File: src/rtl/rr_arb_pkg.sv
// Shared constants and helpers for the round-robin arbiter.
package rr_arb_pkg;

    localparam int unsigned NumReq = 4;
    localparam int unsigned PtrW   = $clog2(NumReq);

    function automatic logic [NumReq-1:0] onehot(input logic [PtrW-1:0] idx);
        logic [NumReq-1:0] v;
        v      = '0;
        v[idx] = 1'b1;
        return v;
    endfunction

endpackage

File: src/rtl/fixed_prio_arbiter.sv
// Combinational fixed-priority picker: lowest set index of req wins, one-hot grant.
module fixed_prio_arbiter #(
    parameter int unsigned N = 4
) (
    input  logic [N-1:0] req,
    output logic [N-1:0] grant
);

    // Two's-complement trick isolates the lowest set bit.
    always_comb begin
        grant = req & (~req + N'(1));
    end

endmodule

File: src/rtl/round_robin_arbiter.sv
// N-requester round-robin arbiter with registered one-hot grant.
// Define RR_ARB_HOLD_EN to let the current owner keep the grant while it still requests.
module round_robin_arbiter
    import rr_arb_pkg::*;
#(
    parameter int unsigned N = NumReq
) (
    input  logic         clk,
    input  logic         rst,
    input  logic [N-1:0] req,
    output logic [N-1:0] grant
);

    localparam int unsigned PW = (N > 1) ? $clog2(N) : 1;

    logic [PW-1:0] ptr_q, ptr_d;
    logic [N-1:0]  grant_q, grant_d;
    logic [N-1:0]  mask, req_masked, gnt_masked, gnt_plain, gnt_sel;

    // Bits at or above the pointer get first chance.
    always_comb begin
        mask = '0;
        for (int unsigned i = 0; i < N; i++) begin
            mask[i] = (i >= 32'(ptr_q));
        end
        req_masked = req & mask;
    end

    fixed_prio_arbiter #(.N(N)) u_masked (
        .req   (req_masked),
        .grant (gnt_masked)
    );

    fixed_prio_arbiter #(.N(N)) u_plain (
        .req   (req),
        .grant (gnt_plain)
    );

    always_comb begin
        gnt_sel = (|gnt_masked) ? gnt_masked : gnt_plain;
        grant_d = gnt_sel;
        ptr_d   = ptr_q;
        for (int unsigned i = 0; i < N; i++) begin
            if (gnt_sel[i]) begin
                ptr_d = (i == N - 1) ? '0 : PW'(i + 1);
            end
        end
`ifdef RR_ARB_HOLD_EN
        // Owner still requesting: park; ptr already points past it.
        if (|(grant_q & req)) begin
            grant_d = grant_q;
            ptr_d   = ptr_q;
        end
`endif
    end

    always_ff @(posedge clk) begin
        if (rst) begin
            grant_q <= '0;
            ptr_q   <= '0;
        end else begin
            grant_q <= grant_d;
            ptr_q   <= ptr_d;
        end
    end

    assign grant = grant_q;

endmodule

File: config.mk
export PLATFORM = asap7
export DESIGN_NAME = round_robin_arbiter
export DESIGN_NICKNAME = d
export VERILOG_FILES = /design/src/rtl/rr_arb_pkg.sv /design/src/rtl/fixed_prio_arbiter.sv /design/src/rtl/round_robin_arbiter.sv
export SDC_FILE = /design/constraint.sdc
export NUM_CORES = 1
export LEC_CHECK = 0
export BUFFER_PORTS_ARGS = -buffer_cell BUFx2_ASAP7_75t_R
export CAP_MARGIN = 20
export CORE_AREA = 1.2 1.2 5.3 5.5
export CORNER = TC
export CTS_CLUSTER_SIZE = 24
export DETAILED_ROUTE_END_ITERATION = 7
export DIE_AREA = 0 0 6.5 6.7
export PLACE_DENSITY_LB_ADDON = 0.12
export SLEW_MARGIN = 5
export SYNTH_ARGS = -nofsm -noshare
export SYNTH_HDL_FRONTEND = slang
export SYNTH_SLANG_ARGS = --single-unit
export TNS_END_PERCENT = 1
File: constraint.sdc
# times in ps, capacitances in fF
create_clock -name clk -period 420 [get_ports clk]
set_input_delay 21 -clock clk [delete_from_list [all_inputs] [get_ports clk]]
set_output_delay 21 -clock clk [all_outputs]
set_load 1 [all_outputs]
; ---- After elaboration in Yosys (flattened, before gate mapping)
; Index checks and enable logic that the tools add are counted.
[classes]
magnitude_cmp = 3
reduce_logical = 3
n_addsub = 2
mux = 4
n_bitwise = 5
[ops]
columns = op, count
row1 = $and 4x4->4, 3
row2 = $add 4x1->4 const B, 2
row3 = $not 4->4, 2
row4 = $mux 2, 3
row5 = $ge 1x2->1 const A, 2
row6 = $mux 4, 1
row7 = $reduce_or 4->1, 1
row8 = $reduce_bool 3->1, 1
row9 = $ge 2x2->1 const A, 1
row10 = $reduce_or 2->1, 1
[totals]
in_bits = 6
reg_bits = 6

; ---- Depth between registers and ports, before layout
; Gate-level depths: netlist (run 1).
[depth]
word_depth = 10
depth_mapped = 5
mapped_depth_nobuf = 4

; ---- Hierarchy
; A second synthesis (run 1) with hierarchy kept.
[hier_totals]
hier_cells = 53
hier_area_um2 = 5.715
[modules_own_cells]
columns = mod, cells_per_inst, seq_area_each_um2, area_per_inst_um2, n_inst
row1 = round_robin_arbiter, 39, 1.750, 4.666, 1
row2 = fixed_prio_arbiter, 7, 0.000, 0.525, 2

; ---- Worst setup path after synthesis (run 1)
; No wires, ideal clock.
[synth_timing]
path_kind = reg2reg
start = register ptr_q[1]
end = register ptr_q[0]
path_stages_with_launch = 5
t_arrival_ps = 178.5
path_buffers = 1
setup_ps = 6.8
path_slack_ps = 234.8
synth_period_minus_slack_ps = 185.2
path_cell_list = DFFHQNx1 BUFx6f OA211x2 AO221x1 OA211x2
[synth_between]
elab_chain_len = 9
[synth_lines]
columns = element, line_no
row1 = start: declaration, round_robin_arbiter.sv:16  ; logic [PW-1:0] ptr_q, ptr_d;
row2 = start signal: assignment, round_robin_arbiter.sv:63  ; ptr_q <= ptr_d;
row3 = $ge 1x2->1 or $ge 2x2->1 (tied branches), round_robin_arbiter.sv:24  ; mask[i] = (i >= 32'(ptr_q));
row4 = $and 4x4->4 (*), round_robin_arbiter.sv:26  ; req_masked = req & mask;
row5 = $not 4->4, fixed_prio_arbiter.sv:11  ; grant = req & (~req + N'(1));
row6 = $add 4x1->4, fixed_prio_arbiter.sv:11
row7 = $and 4x4->4 (*), fixed_prio_arbiter.sv:11
row8 = $reduce_or 4->1, round_robin_arbiter.sv:40  ; gnt_sel = (|gnt_masked) ? gnt_masked : gnt_plain;
row9 = $mux 4 (*), round_robin_arbiter.sv:40
row10 = $mux 2 (2 in a row), round_robin_arbiter.sv:44  ; if (gnt_sel[i]) begin
; Mark *: on every way between the ends. The rest lies on a longest branch, timed or not.
; A chain may end at the register's enable or synchronous reset.

; ---- Worst setup path in the final report (run 1)
; Ends and elaborated chain as after synthesis.

==> impl_metrics.ini, run 1 <==
[outcome]
status = complete, no violations

[power_and_ir_drop]
switchingPower_uw = 19.6
ir_drop_mv = 1.47
power_frac_comb_pct = 33.8
p_int_uw = 40.1
power.density_mw_per_mm2 = 8660
total_power_uw = 59.7
p_sw_share_pct = 32.8
power_leakage_nw = 4.76
p_clk_share_pct = 22.1
p_seq_share_pct = 44.1

[layout]
area_growth_syn_to_layout_pct = 26.1
antenna_cells = 0
drive_above_1_share_pct = 33.3
fin_nets = 65

[min_path]
whs_endpoint = grant[3]
worstHoldStart = req[3]
hold_path.class = in2reg
min_path_cells = 2

[grt]
grt_pass1_vias = 388
grt_start_max_net_pins = 11
grt-ovfl-total = 0
grt_util_all_layers_pct = 3.01
grt_pass1_wl_um = 155

[synthesis]
synthCells = 48
synth_ff_type = DFFHQNx1
yosys.area.top_type = DFFHQNx1
async_reset_ff_share_pct = 0
synth.ff_latch_count = 6
synthTopCellsByArea = DFFHQNx1, OAI21x1, AO21x1
synth_area_um2 = 5.47
synth_top_area_share_pct = 32.0
synth.avg_cell_area_um2 = 0.114
ys_warn_count = 1
synth_most_common_cell = INVx1
yosysSeqAreaShare_pct = 32.0
synthDistinctLibCells = 18
syn_nets = 54
synth_commonest_cells = INVx1, DFFHQNx1, AO21x1

[routing]
firstDrtPassIters = 2
wl_m2_um = 34
drc = 0
routed.top_layer = M5
routed-wl-m4_um = 12
wl_um = 95
route.vias.total = 435
antenna_left = 0
m3_length_um = 42
via_per_inst = 5.00
drtIter0Drc = 22
routedWlPerCell_um = 1.09

[die]
dieArea_um2 = 43.6
die-height_um = 6.70
fp.coreArea_um2 = 16.4
die_x_um = 6.50
fp-row-count = 15
io_pins = 10
start_util_pct = 33.3

[cts]
cts.sinks = 6
cts_buffers = 3
htree_levels = 1
clk_pin_slew_ps = 13
cts-root-buf = BUFx2
clk_latency_ps = 36
cts_tree = done
cts.path.max_buffers = 2
postCtsSetupBuffers = 0
cts.repair.resized = 0

[setup_path]
r2r-end = ptr_q[0]
crit_chain = OA211x2 > AO221x1 > OA211x2
slowest_stage = DFFHQNx1
crit_top_cell = OA211x2
critPathLaunch = ptr_q[1]
criticalPathCategory = reg2reg
startpoint_type = register
worstReg2RegStart = ptr_q[1]
crit_fanout = 10
arrival_ps = 253
rrSetupSlack_ps = 197
end_kind = register
reg2regPathDepth = 3
required_ps = 450
slowest_delay_ps = 85

[sta]
setup_tns_ps = 0
max_slew.worst_pin.slew_ps = 90.7
hold_viol = 0
rsz0062_at_grt = no
relSlewSlack_pct = 71.7
finalMaxSlewViolations = 0
fmaxAchievable_ghz = 4.48
fin_crit_ps = 223
fin_skew_ps = 1.82
fin_crit_sh_pct = 53.1
setup_viol = 0

[place]
io_buffer_count = 9
routabilityCongestion = 0.455
place.detailed.hpwl_um = 77.4

[run]
max-cap-violations = 0
==> layout make-up <==
type / count / area [um^2]
clock buffers: 3 / 0.219
fillers: 99 / 9.51
inverters: 9 / 0.394
multi-input cells: 29 / 2.93
flip-flops and latches: 6 / 1.75
well taps: 30 / 0.875
repair buffers: 10 / 0.729
==> kinds of logic (layout without fill, tap and decap cells) <==
kind of cell	Yosys count	after routing	synth area share (%)
buf+inv	13	22	14.4
compound gates	17	17	34.1
simple gates	12	12	19.5
flops	6	6	32.0
==> registers in the layout, summed over array words and instances (netlist names) <==
name   cells
grant      4
ptr_q      2
==> worst max path at each step <==
stage,to,slack (ps),depth (start not counted)
after detailed placement,ptr_q[0],202,3
after global placement,ptr_q[0],200,3
after CTS,ptr_q[0],198,3
after floorplan,ptr_q[0],235,4
after global routing,ptr_q[0],192,3
final,ptr_q[0],197,3
==> power by group through the flow <==
stage / Combinational [mW] / Clock [mW] / Sequential [mW]
floorplan: 0.0210 / 0 / 0.0241
global placement: 0.0204 / 0 / 0.0267
detailed placement: 0.0201 / 0 / 0.0266
CTS: 0.0203 / 0.0134 / 0.0261
global route: 0.0213 / 0.0146 / 0.0265
finish: 0.0202 / 0.0132 / 0.0263
==> layout by cell type (no fill, tap or decap), drive strengths merged <==
cell type | Yosys | layout
AND3 | 4 | 4
AND2 | 1 | 1
BUF | 4 | 13
AO22 | 1 | 1
OAI21 | 4 | 4
INV | 9 | 9
AO221 | 1 | 1
NOR2 | 3 | 3
AO21 | 5 | 5
OA21 | 3 | 3
OA211 | 2 | 2
DFFHQN | 6 | 6
OR3 | 2 | 2
AND4 | 1 | 1
OAI22 | 1 | 1
NAND2 | 1 | 1
==> stage by stage <==
stage | area [um^2] | setup slack (ps) | hold WS, ps | utilization [%] | std cells
after floorplan | 5.47 | 235 | 18.3 | - | 48
after global placement | 6.60 | 200 | 37.9 | 40.3 | 83
after detailed placement | 6.60 | 202 | 37.3 | 40.3 | 83
after CTS | 6.90 | 198 | 6.43 | 42.0 | 87
after global routing | 6.90 | 192 | 6.01 | 42.0 | 87
final | 6.90 | 197 | 6.67 | 42.0 | 87
==> repair_timing <==
item | in CTS | in global routing
endpoints found under the setup margin | 0 | 0
endpoints found under the hold margin | 1 | 0
hold buffers | 1 | 0
==> routing by layer <==
metal / GRT usage (%) / up-vias
M4: 1.55 / 6
M3: 5.18 / 32
M5: 2.47 / 0
M1: - / 180
M6: 0 / 0
M7: 0 / -
M2: 5.84 / 217
==> critical path: cells and delay by family (launching register included) <==
kind,cells,cell delay (ps)
AO/OA/AOI/OAI,3,132
flip-flops,1,85
Power figures use the tool's default switching activity.
==> run 2, diff against run 1 <==
- clock period: 420 -> 190 ps (I/O delays scaled with it)
==> run 2 against run 1 <==
Sequential cell count did not move. Core utilization rose by 2.6 points. First-iteration DRC count fell by 14%. Clock power rose by 110%. Register-to-register slack got worse by 190 ps. Cell area rose by 6.1%. Die area did not move. Final cell count rose by 5.7%. Combinational power rose to 2.9 times the previous value. Global-route usage barely moved. Worst setup slack got worse by 190 ps. Largest cell class unchanged. Highest routed layer unchanged.
==> impl_metrics.ini, run 2 (synthesis results as in run 1) <==
[power_and_ir_drop]
power_leakage_nw = 5.29
power.density_mw_per_mm2 = 19100
total_power_uw = 140
ir_drop_mv = 4.91

[grt]
grt_pass1_wl_um = 159
grt-ovfl-total = 0
grt_pass1_vias = 421
grt_util_all_layers_pct = 2.97
grt_start_max_net_pins = 10

[place]
io_buffer_count = 9
dp_worst_setup_slack_ps = 6.53
dp_cells = 86
routabilityCongestion = 0.452
place.detailed.hpwl_um = 79.2

[sta]
hold_viol = 0
finalMaxSlewViolations = 0
setup_viol = 0
fin_crit_sh_pct = 98.1
setup_tns_ps = 0
fin_skew_ps = 1.73
setup_ws_ps = 3.66
max_slew.worst_pin.slew_ps = 49.4
relSlewSlack_pct = 84.6
fin_crit_ps = 186
rsz0062_at_grt = yes
fmaxAchievable_ghz = 5.37

[die]
die-height_um = 6.70
die_x_um = 6.50
dieArea_um2 = 43.6
io_pins = 10
fp.coreArea_um2 = 16.4
start_util_pct = 33.3
fp-row-count = 15

[layout]
final_cell_mix = BUFx2, INVx1, DFFHQNx1, AO21x1
antenna_cells = 0
fin_nets = 70
area_growth_syn_to_layout_pct = 33.9
post-route-util_pct = 44.6
drive_above_1_share_pct = 38.7
largest_reg_flops = 4
layout_commonest_cell = BUFx2
instances_no_fill = 92

[setup_path]
end_kind = register
crit_fanout = 4
criticalPathCategory = reg2reg
startpoint_type = register
rrSetupSlack_ps = 4
required_ps = 220
arrival_ps = 216

[routing]
via_per_inst = 4.83
drc = 0
firstDrtPassIters = 2
drtIter0Drc = 19
route.vias.total = 444
wl_um = 98
antenna_left = 0
routedWlPerCell_um = 1.07

[cts]
cts.sinks = 6
clk_pin_slew_ps = 12
clk_latency_ps = 35
cts-root-buf = BUFx2
cts.repair.resized = 0
cts.path.max_buffers = 2
cts_tree = done
cts_buffers = 3
htree_levels = 1

[run]
max-cap-violations = 0

[outcome]
status = complete, no violations

[min_path]
hold_path.class = in2reg
-- run 2: changes by cell type in the layout (fill, tap and decap cells not counted), sizes merged --
cell | previous run | this run
BUF | 13 | 18
-- run 2: what timing repair did --
action	CTS	global route
hold buffers	2	0
setup endpoints to repair	0	1
hold endpoints to repair	2	0
setup buffers	0	1
-- run 2: critical path, cell delays in order (launching register included) --
cell,delay [ps]
DFFHQNx1,61
BUFx3,28
AO21x1,24
AO221x1,31
OA211x2,36
-- run 2: final cells by class --
type	count	area (um^2)
Inverter	9	0.394
Tap cell	30	0.875
Clock buffer	3	0.219
Fill cell	97	9.08
Multi-Input combinational cell	29	2.93
Timing Repair Buffer	15	1.15
Sequential cell	6	1.75
-- run 2: per-stage QoR --
step	instance area (um^2)	hold WS, ps
after global placement	6.87	25.6
after CTS	7.23	1.77
after floorplan	5.47	6.82
after detailed placement	6.87	25.9
final	7.32	2.14
after global routing	7.32	2.48
-- run 2: final timing paths --
kind / startpoint / cells after the start / endpoint
setup / recovery: ptr_q[1] / 4 / ptr_q[0]
hold / removal: rst / 3 / grant[1]
setup reg to reg: ptr_q[1] / 4 / ptr_q[0]
hold reg to reg: ptr_q[0] / 2 / grant[3]
-- run 2: per-layer routing --
| layer | vias up | track usage, % | wire length [um] |
|---|---|---|---|
| M1 | 190 | - | - |
| M2 | 222 | 5.04 | 35 |
| M3 | 27 | 5.79 | 46 |
| M4 | 5 | 0.873 | 10 |
| M5 | 0 | 3.09 | 5 |
| M6 | 0 | 0 | 0 |
| M7 | - | 0 | 0 |
-- run 2: power by group --
group	switching, mW	total (mW)	internal, mW
Combinational	0.0268	0.0584	0.0316
Clock	0.0123	0.0283	0.0160
Sequential	0.00527	0.0531	0.0478
==> run 3, diff against run 2 <==
- HOLD_SLACK_MARGIN: default -> 6.0
==> run 3 against run 2 <==
Clock power barely moved. Critical endpoint unchanged. Die area stayed put. Worst hold slack improved by 5.5 ps. Via count is 2.9% higher. Non-clock buffer count increased by 2. Fmax is 0.10% lower. Global-route usage is essentially flat. Register-to-register slack is essentially flat. Combinational power is 1% higher.
==> impl_metrics.ini, run 3 (synthesis results as in run 1) <==
[cts]
cts-root-buf = BUFx2
cts.sinks = 6
clk_pin_slew_ps = 12
cts.path.max_buffers = 2
htree_levels = 1
cts.repair.resized = 0
cts_tree = done
cts_buffers = 3
clk_latency_ps = 35

[sta]
fin_skew_ps = 1.75
setup_viol = 0
fin_crit_ps = 187
rsz0062_at_grt = yes
finalMaxSlewViolations = 0
fin_crit_sh_pct = 98.2
fmaxAchievable_ghz = 5.36
hold_viol = 0
relSlewSlack_pct = 84.5
setup_tns_ps = 0
max_slew.worst_pin.slew_ps = 49.6
setup_ws_ps = 3.47

[routing]
firstDrtPassIters = 2
wl_m2_um = 36
drc = 0
via_per_inst = 4.86
routed-wl-m4_um = 9
drtIter0Drc = 15
route.vias.total = 457
routedWlPerCell_um = 1.04
m3_length_um = 47
antenna_left = 0
wl_um = 98

[grt]
grt_pass1_vias = 425
grt_util_all_layers_pct = 3.01
grt_pass1_wl_um = 161
grt-ovfl-total = 0
grt_start_max_net_pins = 10

[place]
io_buffer_count = 9
routabilityCongestion = 0.452
place.detailed.hpwl_um = 79.2
dp_worst_setup_slack_ps = 6.53

[die]
die_x_um = 6.50
fp-row-count = 15
die-height_um = 6.70
dieArea_um2 = 43.6
io_pins = 10
start_util_pct = 33.3
fp.coreArea_um2 = 16.4

[setup_path]
arrival_ps = 216
crit_fanout = 4
startpoint_type = register
path_buf_inv = 1
required_ps = 220
slowest_delay_ps = 61
end_kind = register
criticalPathCategory = reg2reg
crit_chain = BUFx3 > AO21x1 > AO221x1 > OA211x2
crit_family = compound AO/OA/AOI/OAI gates
slowest_stage = DFFHQNx1

[layout]
layout_commonest_cell = BUFx2
drive_above_1_share_pct = 40.6
fin_nets = 72
area_growth_syn_to_layout_pct = 36.5
final_cell_mix = BUFx2, INVx1, DFFHQNx1, AO21x1
antenna_cells = 0
largest_reg_flops = 4

[min_path]
hold_path.class = in2reg

[power_and_ir_drop]
power_leakage_nw = 5.43
ir_drop_mv = 4.92
power.density_mw_per_mm2 = 18800

[run]
max-cap-violations = 0

[outcome]
status = complete, no violations
run 3: final timing paths:
check / from / endpoint / slack, ps / cells past startpoint
worst max-delay path: ptr_q[1] / ptr_q[0] / 3 / 4
worst min-delay path: req[2] / grant[2] / 8 / 2
worst max register to register: ptr_q[1] / ptr_q[0] / 3 / 4
worst min register to register: ptr_q[0] / grant[3] / 78 / 2
run 3: cell type report:
| type | instances | area [um^2] |
|---|---|---|
| clock buffer | 3 | 0.219 |
| sequential | 6 | 1.75 |
| multi-input combinational | 29 | 2.93 |
| inverter | 9 | 0.394 |
| tap | 30 | 0.875 |
| timing repair buffer | 17 | 1.30 |
| fill | 96 | 8.94 |
run 3: stage by stage:
stage	power, mW	cell area [um^2]	utilization, %	hold slack, ps	instances
4_1_cts	0.140	7.38	45.0	6.03	93
3_5_place_dp	0.110	6.87	41.9	25.9	86
6_report	0.140	7.46	45.5	7.61	94
5_1_grt	0.147	7.46	45.5	6.57	94
2_1_floorplan	0.0998	5.47	-	6.82	48
3_3_place_gp	0.111	6.87	41.9	25.6	86
run 3: power breakdown:
group | internal [mW] | switching, mW | leakage, nW
sequential | 0.0478 | 0.00529 | 1.35
clock | 0.0160 | 0.0124 | 0.205
combinational | 0.0322 | 0.0269 | 3.87
run 3: what timing repair did:
item	4_1_cts	5_1_grt
hold buffers	4	0
endpoints found under the hold margin	3	0
setup buffers	0	1
setup endpoints to repair	0	1
run 3: metal layers:
metal	global-route usage, %	up-vias	share of wire, %
M2	5.04	237	37
M4	0.873	5	9.2
M1	-	194	-
M7	0	-	0
M6	0	0	0
M5	3.09	0	5.1
M3	5.95	21	48
run 3: worst register-to-register path, stage by stage, from the launching register on:
cell and delay, ps:
DFFHQNx1 61, BUFx3 29, AO21x1 24, AO221x1 31, OA211x2 36
